<file path="src/rtl/nrisc_regfile_sb.sv">
// NRISC register file: 2 async read ports, 1 sync write port, pending-write scoreboard.
// Optional same-cycle write-to-read bypass enabled by defining NRISC_RF_BYPASS_EN.
module nrisc_regfile_sb #(
    parameter int TAM     = 16,
    parameter int AW      = 4,
    parameter int ZERO_R0 = 0
) (
    input  logic                clk,
    input  logic                rst,
    input  logic [AW-1:0]       ra_addr,
    output logic [TAM-1:0]      ra_data,
    output logic                ra_busy,
    input  logic [AW-1:0]       rb_addr,
    output logic [TAM-1:0]      rb_data,
    output logic                rb_busy,
    input  logic                rsv_valid,
    input  logic [AW-1:0]       rsv_addr,
    output logic                rsv_ready,
    input  logic                wr_en,
    input  logic [AW-1:0]       wr_addr,
    input  logic [TAM-1:0]      wr_data,
    output logic [(2**AW)-1:0]  pend
);

    localparam int   NREG = 2 ** AW;
    localparam logic ZR   = (ZERO_R0 != 0);

    logic [TAM-1:0]  regs_r [NREG];
    logic [NREG-1:0] pend_r;
    logic [NREG-1:0] pend_nxt_s;
    logic            wr_ok_s;
    logic            rsv_ready_s;
    logic            ra_zero_s;
    logic            rb_zero_s;
    logic            ra_hit_s;
    logic            rb_hit_s;

    // Write qualification and reservation acceptance
    always_comb begin
        wr_ok_s     = wr_en & ~(ZR & (wr_addr == {AW{1'b0}}));
        rsv_ready_s = ~pend_r[rsv_addr]
                    | (wr_en & (wr_addr == rsv_addr))
                    | (ZR & (rsv_addr == {AW{1'b0}}));
    end

    // Next pending vector: write clears, accepted reservation sets (set wins)
    always_comb begin
        pend_nxt_s = pend_r;
        if (wr_ok_s) begin
            pend_nxt_s[wr_addr] = 1'b0;
        end else begin
            pend_nxt_s = pend_r;
        end
        if (rsv_valid && rsv_ready_s) begin
            pend_nxt_s[rsv_addr] = 1'b1;
        end else begin
            pend_nxt_s = pend_nxt_s;
        end
        if (ZR) begin
            pend_nxt_s[0] = 1'b0;
        end else begin
            pend_nxt_s = pend_nxt_s;
        end
    end

    // Register array and scoreboard state
    always_ff @(posedge clk) begin
        if (rst) begin
            for (int i = 0; i < NREG; i++) begin
                regs_r[i] <= {TAM{1'b0}};
            end
            pend_r <= {NREG{1'b0}};
        end else begin
            if (wr_ok_s) begin
                regs_r[wr_addr] <= wr_data;
            end else begin
                regs_r[wr_addr] <= regs_r[wr_addr];
            end
            pend_r <= pend_nxt_s;
        end
    end

    // Read ports; a bypass hit forwards writeback data and hides the pending bit
    always_comb begin
        ra_zero_s = ZR & (ra_addr == {AW{1'b0}});
        rb_zero_s = ZR & (rb_addr == {AW{1'b0}});
`ifdef NRISC_RF_BYPASS_EN
        ra_hit_s  = wr_en & (wr_addr == ra_addr) & ~ra_zero_s;
        rb_hit_s  = wr_en & (wr_addr == rb_addr) & ~rb_zero_s;
`else
        ra_hit_s  = 1'b0;
        rb_hit_s  = 1'b0;
`endif
        if (ra_zero_s) begin
            ra_data = {TAM{1'b0}};
        end else if (ra_hit_s) begin
            ra_data = wr_data;
        end else begin
            ra_data = regs_r[ra_addr];
        end
        if (rb_zero_s) begin
            rb_data = {TAM{1'b0}};
        end else if (rb_hit_s) begin
            rb_data = wr_data;
        end else begin
            rb_data = regs_r[rb_addr];
        end
        ra_busy = pend_r[ra_addr] & ~ra_hit_s;
        rb_busy = pend_r[rb_addr] & ~rb_hit_s;
    end

    assign rsv_ready = rsv_ready_s;
    assign pend      = pend_r;

endmodule

</file>
<file path="config.mk">
export PLATFORM = asap7
export DESIGN_NAME = nrisc_regfile_sb
export DESIGN_NICKNAME = d
export VERILOG_FILES = /design/src/rtl/nrisc_regfile_sb.sv
export SDC_FILE = /design/constraint.sdc
export NUM_CORES = 1
export LEC_CHECK = 0
export BUFFER_PORTS_ARGS = -buffer_cell BUFx2_ASAP7_75t_R
export CAP_MARGIN = 15
export CORE_ASPECT_RATIO = 1.1
export CORE_UTILIZATION = 39
export CORNER = BC
export DETAILED_ROUTE_END_ITERATION = 12
export PLACE_DENSITY = 0.58
export SYNTH_ARGS = -nofsm -noshare
export SYNTH_HDL_FRONTEND = slang
export SYNTH_SLANG_ARGS = --single-unit
</file>
<file path="constraint.sdc">
# times in ps, capacitances in fF
create_clock -name clk -period 200 [get_ports clk]
set_input_delay 10 -clock clk [delete_from_list [all_inputs] [get_ports clk]]
set_output_delay 10 -clock clk [all_outputs]
set_load 5 [all_outputs]
</file>
# After elaboration in Yosys (flattened, before gate mapping)
# Memories as Yosys holds them, arrays and structs flattened.
# Index checks and enable logic that the tools add are counted.
[word_totals]
ff_bits = 16
latchBits = 0
ram_bits = 256
mem_bits_ro = 0
in_bits = 36
out_inout_bits = 51
wordCells = 46
n_memories = 1
[classes]
add_sub_neg = 0
n_mul = 0
div = 0
n_lt_le_gt_ge = 6
n_eq_ne = 2
shifts = 0
n_mux = 24
bitwise_logic = 7
reduce_logical = 5
[memory_table]
columns = ["name", "words", "word_bits", "rd", "rd_ports_with_merged_regs", "wr", "line", "text"]
rows = [
  ["regs_r", 16, 16, 2, 0, 16, "28", "logic [TAM-1:0] regs_r [NREG];"],
]
[op_table]
columns = ["cell", "count"]
rows = [
  ["16-bit 2-to-1 mux", 4],
  ["4-bit by 5-bit < comparator with 1-bit output (second input constant)", 4],
  ["16-bit AND", 1],
  ["16-bit inverter", 1],
  ["16-bit bitwise OR", 1],
  ["16-bit OR reduction", 1],
  ["1-bit 2-to-1 mux", 14],
  ["1-bit binary-select mux with 4-bit select", 3],
  ["1-bit demux with 4-bit select", 2],
  ["4-bit by 1-bit >= comparator with 1-bit output (second input constant)", 2],
  ["4-bit equality test", 1],
  ["4-bit 2-to-1 mux", 1],
  ["1-bit logical AND", 3],
  ["1-bit bitwise OR", 2],
  ["2-bit AND reduction", 1],
  ["1-bit AND", 1],
  ["0-bit != test", 1],
  ["1-bit inverter", 1],
]

# Logic depth before layout (Yosys ltp)
# Gate-level depths: netlist of the first run.
[logic_depth]
depth_word = 9
ltp_mapped = 8
depth_no_buf = 5

# Worst setup path before layout of the first run
# No wires, ideal clock.
[synth_path]
path_type = "register to register"
start = "reg pend_r[6], in the netlist pend[6]"
end = "reg pend_r[0], in the netlist pend[0]"
setup_time_ps = 14.2
t_arrival_ps = 159.9
required_ps = 185.8
slack_ps = 25.9
stages_incl_launch_ff = 7
path_buffers = 1
synth_period_minus_slack_ps = 174.1
path_cell_list = "DFFHQNx1 INVx1 OA211x2 OR3x1 AND3x1 BUFx6f OAI22x1"
[synth_between]
elab_chain_len = 6
[synth_rtl]
columns = ["element", "line", "text"]
rows = [
  ["from (decl)", "29", "logic [NREG-1:0] pend_r;"],
  ["from (signal assigned)", "72", "pend_r <= {NREG{1'b0}};"],
  ["from (signal assigned)", "79", "pend_r <= pend_nxt_s;"],
  ["1-bit binary-select mux with 4-bit select", "41", "rsv_ready_s = ~pend_r[rsv_addr]"],
  ["1-bit 2-to-1 mux (not written as such)", "41", ""],
  ["1-bit inverter", "41", ""],
  ["1-bit bitwise OR", "42", "| (wr_en & (wr_addr == rsv_addr))"],
  ["1-bit logical AND", "54", "if (rsv_valid && rsv_ready_s) begin"],
  ["16-bit 2-to-1 mux", "54", ""],
]
# No other way between the ends. The select of a mux whose other input is x is not followed.
# A chain may end at the register's enable or synchronous reset.

==> metrics.txt, run 1 <==
status=finished, violations left; violated checks=setup timing; Syn Area/Cell=0.120 um2; RR Startpoint=pend[1]; Cell Pwr Density=17,900 nW/um2; CP cell instances=NAND2x1 > OA211x2 > OR3x1 > AND3x1 > AO21x1 > BUFx3; # rows=93; Startpoint Class=flip-flop; Synth cell types=27; Die Ht=27.4 um; die area=687 um2; peak supply drop=8510 uV; CTS buffer count=16; Vias/cell=8.38; maximum number of pins on one net before global-route repair=45; final hold violation count=0; number of synthesized register bits=272; die width=25.1 um; startpoint of the worst hold path=rsv_addr[2]; reg-to-reg endpoint=pend[0]; Routed WL=6690 um; Initial Util=39.5%; register area=79.4 um2; IO Pins=87; Layout area overhead=10.8%; GR Overflow Total=0; placeable core area=578 um2; synthesized net count=1,938; MaxCap Viol Count=0; Slew headroom=64.6%; Setup WS post-layout=-34.8 ps; vias in the first global route=16,100; Crit path buffers/inverters=1; crit path max fanout=3; fin crit share=117%; Root Buffer=BUFx8; CTS tree=done; first-pass GRT wire length=9680 um; Max Freq=4260 MHz; # diodes=0; most common cell after layout, fill and taps aside=INVx1; H-tree levels=1; nets=2,077; FILL cells=2,922; DRT iter0 DRCs=520; worst hold path type=input port to flip-flop; antenna-violating nets left=0; Tightest Pin Transition=113 ps; Req. time, crit path=190 ps; R2R Setup Slk=5 ps; cells after synthesis=1,902; CTS max path bufs=3; I/O Buffers=86; Tot GR Track Use=11.4%; Clock Latency Late Sink=66 ps; CP max stage delay=46 ps; Top delay family on crit path=compound AO/OA/AOI/OAI gates; most frequent cells in the layout=INVx1, DFFHQNx1, NAND2x1; Final setup viols=35; DRC=0; mapped cell area=228 um2; DR pass1 iterations=4; Reg2Reg Depth=6; Hold Path Sink=pend[9]; Power Total=4.52 mW; total number of vias=18,700; share of cells above drive strength 1=31.1%; Multi-input gate area=120 um2; Slew Limit Fails=0; CP max-delay cell=DFFHQNx1; WL/cell=2.99 um; routability cong.=0.604; Worst-path clk slew=16 ps; pre-CTS setup slack=3.50 ps; Lkg Pwr=169 nW; sequential area share after synthesis=34.7%; clock skew=4.60 ps; Setup crit end kind=output port; post-layout min period=235 ps; post-DP HPWL=4370 um; RSZ-0062 raised after global routing=yes; final core utilization=43.8%; yosys synthesis warning count=1; hold path cells=6; clk sinks=272; critical path data arrival time=225 ps; CP Class=flip-flop to output port
-- layout make-up --
type                            count  share of cell area [%]
Sequential cell                   272                    31.4
Inverter                          306                    5.29
Clock buffer                       23                    2.25
Multi-Input combinational cell   1147                    47.5
Timing Repair Buffer              298                    11.3
Tap cell                          186                    2.14
Clock inverter                      3                  0.0864
-- synthesized netlist by cell type (all sizes together) --
master  number  share of area (%)
INV        306                5.9
DFFHQN     272                 35
NAND2      254                9.7
OA211      246                 13
AO22       192                 11
BUF        177                6.7
AO21       136                5.3
OR3         77                2.9
AO32        64                3.3
AND3        59                2.3
NOR2        36                1.4
OA21        34                1.5
AOI21       16               0.82
OAI22       16                1.0
OR2          4               0.15
OR4          4               0.18
XOR2         4               0.29
AND2         3               0.11
OAI21        1              0.051
OR5          1              0.051
-- layer usage --
| layer | routed length, um | global-route usage, % |
|---|---|---|
| M4 | 655 | 1.40 |
| M3 | 3350 | 23.8 |
| M6 | 0 | 0 |
| M2 | 2510 | 27.5 |
| M7 | 0 | 0 |
| M5 | 176 | 2.27 |
-- how the worst max path moves through the flow --
stage                 start         end  slack [ps]  depth (start not counted)
6_report       regs_r[3][3]  ra_data[3]         -35                          6
5_1_grt             pend[6]     rb_busy         -39                          7
4_1_cts             pend[6]     rb_busy         -34                          7
3_5_place_dp     rb_addr[0]  rb_data[3]           4                          9
3_3_place_gp     rb_addr[0]  rb_data[3]           3                          9
2_1_floorplan       pend[6]     pend[0]          26                          6
-- stage by stage --
stage | instance area [um2] | cells | hold slack (ps) | setup TNS (ps)
final | 253 | 2235 | 6.15 | -1005
after global routing | 253 | 2235 | 3.87 | -1235
after CTS | 252 | 2227 | 2.36 | -1082
after detailed placement | 238 | 2101 | 35.3 | 0
after global placement | 238 | 2101 | 35.1 | 0
after floorplan | 228 | 1902 | 12.6 | 0
-- power by group --
| part | total [mW] | leakage [nW] | internal (mW) | switching [mW] |
|---|---|---|---|---|
| logic | 0.889 | 118 | 0.398 | 0.490 |
| registers | 2.11 | 45.1 | 2.09 | 0.0209 |
| clock network | 1.52 | 5.70 | 0.790 | 0.734 |
| total | 4.52 | 169 | 3.28 | 1.24 |
-- timing repair --
item | 4_1_cts | 5_1_grt
gates resized for setup | 75 | 0
setup buffers | 9 | 8
hold buffers | 91 | 0
pin swaps | 108 | 36
setup endpoints to repair | 35 | 35
gates cloned | 0 | 0
endpoints found under the hold margin | 272 | 0
-- registers in the layout, summed over array words and instances, names as in the netlist --
name	flops
pend	16
regs_r	256
-- worst min-delay path, stage by stage --
cell and delay [ps]:
BUFx2 10, BUFx2 16, INVx1 12, AND3x1 17
NAND2x1 11, OAI22x1 7
-- cells by family after synthesis --
family | after synthesis | synth area share (%)
AO/OA/AOI/OAI | 705 | 35.6
buffers and inverters | 483 | 12.6
AND/OR/NAND/NOR | 438 | 16.8
flip-flops | 272 | 34.7
XOR/XNOR | 4 | 0.287
No activity file was read; power rests on OpenSTA's default activity.
==> run 2: changes to the inputs <==
==> constraint.sdc (replaced) <==
# times in ps, capacitances in fF
create_clock -name clk -period 240 [get_ports clk]
set_input_delay 12 -clock clk [delete_from_list [all_inputs] [get_ports clk]]
set_output_delay 12 -clock clk [all_outputs]
set_load 5 [all_outputs]
==> run 2 against run 1 <==
Effect of this change:
- setup slack better by 39 ps
- die area stayed put
- combinational power is 21% lower
- clock skew is 1.2 ps lower
- largest cell class unchanged
- the flow now finishes without violations
==> metrics.txt, run 2 (synthesis results as in run 1) <==
status=finished, final reports clean; FILL cells=2,871; Tot GR Track Use=11.0%; Hold Path Sink=regs_r[5][8]; GR Overflow Total=0; most common cell after layout, fill and taps aside=INVx1; routability cong.=0.615; post-DP HPWL=4190 um; DRT iter0 DRCs=444; CTS buffer count=16; Vias/cell=8.51; CP cell instances=NAND2x1 > OA211x2 > OR3x1 > AND3x1 > AO21x2 > BUFx6f; Slew Limit Fails=0; switching power=1.06 mW; Sw Share=27.7%; final hold violation count=0; final std cells w/o fill=2,179; IO Pins=87; clk sinks=272; nets=2,019; hold path cells=4; maximum number of pins on one net before global-route repair=52; Tightest Pin Transition=112 ps; # diodes=0; CP max-delay cell=DFFHQNx1; worst hold path type=input port to flip-flop; most frequent cells in the layout=INVx1, DFFHQNx1, NAND2x1; Comb power frac=18.4%; Reg2Reg Depth=6; post-layout min period=236 ps; pre-CTS setup slack=23.0 ps; Largest register FFs=256; Layout area overhead=7.98%; Power Total=3.80 mW; DR pass1 iterations=4; Clock Latency Late Sink=66 ps; WL/cell=2.96 um; Worst-path clk slew=15 ps; # rows=93; Setup WS post-layout=4.00 ps; register area=79.4 um2; fin crit share=98.3%; power share of the sequential group=46.2%; RR Startpoint=pend[1]; CP Class=flip-flop to output port; Clk pwr share=35.4%; antenna-violating nets left=0; clock skew=3.41 ps; Slew headroom=64.9%; Routed WL=6460 um; RSZ-0062 raised after global routing=yes; Initial Util=39.5%; Root Buffer=BUFx8; placed cell count=2,066; reg-to-reg endpoint=pend[4]; Die Ht=27.4 um; Req. time, crit path=228 ps; Largest Register=regs_r; H-tree levels=1; vias in the first global route=15,700; critical path data arrival time=224 ps; Cell Pwr Density=15,400 nW/um2; final core utilization=42.7%; crit path max fanout=3; MaxCap Viol Count=0; share of cells above drive strength 1=29.3%; Setup crit end kind=output port; placeable core area=578 um2; Lkg Pwr=162 nW; peak supply drop=5910 uV; Multi-input gate area=120 um2; first-pass GRT wire length=9410 um; die area=687 um2; Max Freq=4240 MHz; CTS max path bufs=3; Hold WS=2.15 ps; R2R Setup Slk=42 ps; startpoint of the worst hold path=wr_data[8]; DRC=0; CTS tree=done; Pint=2.75 mW; die width=25.1 um; Final setup viols=0; CP max stage delay=46 ps; Startpoint Class=flip-flop; total number of vias=18,500; I/O Buffers=86
## run 2: cell types whose count changed in the layout (fill, tap and decap cells not counted), sizes merged
cell and delta:
CKINVDC +1, INV -1, BUF -56
## run 2: layer usage
layer  track usage, %  wire length, um  up-vias
M1                  -                -     6826
M2               26.6             2480    10400
M3               23.3             3290     1193
M4               1.23              544      148
M5               1.81              147        2
M6                  0                0        2
M7                  0                1        -
## run 2: area by class of cell
class | count | area share, %
clock inverters | 3 | 0.201
multi-input cells | 1147 | 48.8
repair buffers | 240 | 8.72
inverters | 306 | 5.43
clock buffers | 25 | 2.47
well taps | 186 | 2.20
flip-flops and latches | 272 | 32.2
## run 2: worst max-delay path by stage
| stage | end | startpoint | slack (ps) |
|---|---|---|---|
| 6_report | rb_data[3] | regs_r[3][3] | 4 |
| 5_1_grt | ra_data[3] | regs_r[3][3] | -4 |
| 4_1_cts | ra_data[5] | regs_r[15][5] | 0.1 |
| 3_5_place_dp | rb_data[14] | rb_addr[0] | 23 |
| 3_3_place_gp | rb_data[14] | rb_addr[0] | 26 |
| 2_1_floorplan | pend[0] | pend[6] | 66 |
## run 2: worst max-delay path: cells and delay by family (launching register included)
kind / cells / cell delay [ps]
AO/OA/AOI/OAI: 2 / 48
flip-flops: 1 / 46
buffers and inverters: 1 / 15
AND/OR/NAND/NOR: 3 / 47
## run 2: power groups by stage
stage                     sequential, mW  clock (mW)  combinational, mW
after detailed placement            1.82           0              0.651
final                               1.76        1.35              0.699
after global placement              1.82           0              0.650
after global routing                1.76        1.40              0.723
after CTS                           1.76        1.35              0.678
after floorplan                     1.82           0              0.536
## run 2: what timing repair did
item	CTS	global route
setup buffers	1	6
setup endpoints to repair	10	30
endpoints found under the hold margin	272	0
resized for setup	15	44
pin swaps	3	52
hold buffers	78	0
## run 2: through the flow
step           cell area [um2]  TNS (ps)
4_1_cts                    245         0
3_3_place_gp               233         0
5_1_grt                    247     -25.8
2_1_floorplan              228         0
3_5_place_dp               233         0
6_report                   247         0
==> run 3: changes to the inputs <==
--- a/config.mk
+++ b/config.mk
@@ -8,10 +8,11 @@
 export BUFFER_PORTS_ARGS = -buffer_cell BUFx2_ASAP7_75t_R
 export CAP_MARGIN = 15
 export CORE_ASPECT_RATIO = 1.1
+export CORE_MARGIN = 2
 export CORE_UTILIZATION = 39
 export CORNER = BC
 export DETAILED_ROUTE_END_ITERATION = 12
-export PLACE_DENSITY = 0.58
+export PLACE_DENSITY = 0.6
 export SYNTH_ARGS = -nofsm -noshare
 export SYNTH_HDL_FRONTEND = slang
 export SYNTH_SLANG_ARGS = --single-unit
==> constraint.sdc (replaced) <==
# times in ps, capacitances in fF
create_clock -name clk -period 210 [get_ports clk]
set_input_delay 10.5 -clock clk [delete_from_list [all_inputs] [get_ports clk]]
set_output_delay 10.5 -clock clk [all_outputs]
set_load 5 [all_outputs]
==> run 3 against run 2 <==
Effect of this change:
- the flow now finishes with violations (setup timing)
- combinational power grew 18%
- routed wire length rose by 3.2%
- critical path type unchanged
- worst hold slack better by 2.7 ps
==> metrics.txt, run 3 (synthesis results as in run 1) <==
status=finished, violations left; violated checks=setup timing; CTS buffer count=16; Setup WS post-layout=-26.7 ps; Critical Path Sink=ra_data[3]; R2R Setup Slk=12 ps; WL/cell=3.02 um; Tot GR Track Use=9.66%; clock skew=3.29 ps; post-placement cell area=234 um2; pre-CTS setup slack=12.0 ps; Pint=3.24 mW; Startpoint Class=flip-flop; DR pass1 iterations=4; most frequent cells in the layout=INVx1, DFFHQNx1, NAND2x1; Clock Latency Late Sink=66 ps; reg-to-reg endpoint=pend[4]; clk sinks=272; Hold WS=4.82 ps; H-tree levels=1; CP Class=flip-flop to output port; Vias/cell=8.56; critical path data arrival time=226 ps; final instance area=251 um2; final hold violation count=0; RR Startpoint=pend[3]; DRC=0; antenna-violating nets left=0; Lkg Pwr=167 nW; Largest register FFs=256; Setup crit end kind=output port; CTS max path bufs=3; Routed WL=6670 um; Comb power frac=18.5%; die area=796 um2; Power Total=4.47 mW; fin crit share=113%; share of cells above drive strength 1=30.2%; Slew headroom=63.7%; post-layout min period=237 ps; # diodes=0; post-DP HPWL=4350 um; Reg2Reg Depth=6; MaxCap Viol Count=0; crit path max fanout=3; FILL cells=2,898; switching power=1.23 mW; maximum number of pins on one net before global-route repair=43; Largest Register=regs_r; Max Freq=4220 MHz; first-pass GRT wire length=9660 um; final core utilization=43.4%; DRT iter0 DRCs=634; I/O Buffers=86; nets=2,049; # rows=93; total number of vias=18,900; worst hold path type=input port to flip-flop; placeable core area=578 um2; Clk pwr share=36.6%; peak supply drop=8270 uV; Crit. Startpoint=regs_r[3][3]; IO Pins=87; Root Buffer=BUFx8; vias in the first global route=16,200; GR Overflow Total=0; Cell Pwr Density=17,800 nW/um2; Req. time, crit path=200 ps; die width=27.1 um; power share of the sequential group=44.9%; Sw Share=27.5%; most common cell after layout, fill and taps aside=INVx1; Layout area overhead=9.78%; routability cong.=0.599; Die Ht=29.4 um; Slew Limit Fails=0; Final setup viols=35; RSZ-0062 raised after global routing=yes; Initial Util=39.5%; Tightest Pin Transition=116 ps; CTS tree=done; Worst-path clk slew=17 ps
==> run 3: changes by cell type in the layout (fill, tap and decap cells not counted), moves of 3 or more <==
cell	change
BUFx24	+3
BUFx3	+10
BUFx4f	-4
BUFx6f	+15
BUFx2	+3
==> run 3: timing repair <==
action	4_1_cts	5_1_grt
setup endpoints to repair	35	35
hold buffers	87	0
setup buffers	9	8
resized for setup	75	0
hold endpoints to repair	272	0
pin swaps	77	23
gates cloned	0	0
==> run 3: worst min path at each step <==
stage | start | to | cells past startpoint
4_1_cts | rsv_addr[1] | pend[11] | 5
5_1_grt | rsv_addr[1] | pend[11] | 5
3_5_place_dp | pend[12] | pend[12] | 1
6_report | wr_addr[0] | regs_r[12][15] | 5
3_3_place_gp | pend[14] | pend[14] | 1
2_1_floorplan | wr_data[15] | regs_r[0][15] | 1
==> run 3: routing by layer <==
layer,track usage [%],vias up,wire [um]
M4,1.34,182,654
M7,0,-,0
M6,0,0,0
M2,22.4,10500,2480
M1,-,6885,-
M3,20.6,1364,3300
M5,2.12,2,227
==> run 3: power groups by stage <==
stage               clock (mW)  combinational, mW  sequential (mW)
finish                    1.63              0.827             2.01
global route              1.69              0.852             2.01
CTS                       1.65              0.817             2.01
detailed placement           0              0.759             2.08
global placement             0              0.757             2.08
floorplan                    0              0.613             2.07
==> run 3: final cells by class <==
cell class	count	area (um2)	area share (%)
clock buffer	22	6.43	2.56
clock inverter	5	0.496	0.198
inverter	306	13.4	5.34
multi-input combinational	1147	120	48.0
sequential	272	79.4	31.7
tap	186	5.42	2.16
timing repair buffer	270	25.3	10.1
==> run 3: worst max-delay path, stage by stage, from the launching register on <==
cell,delay (ps)
DFFHQNx1,48
NAND2x1,8
OA211x2,26
OR3x1,23
AND3x1,15
AO21x1,20
BUFx3,19
==> run 3: through the flow <==
stage               cells  setup TNS, ps
floorplan            1902              0
global placement     2077              0
detailed placement   2077              0
CTS                  2200           -792
global route         2208           -935
finish               2208           -702
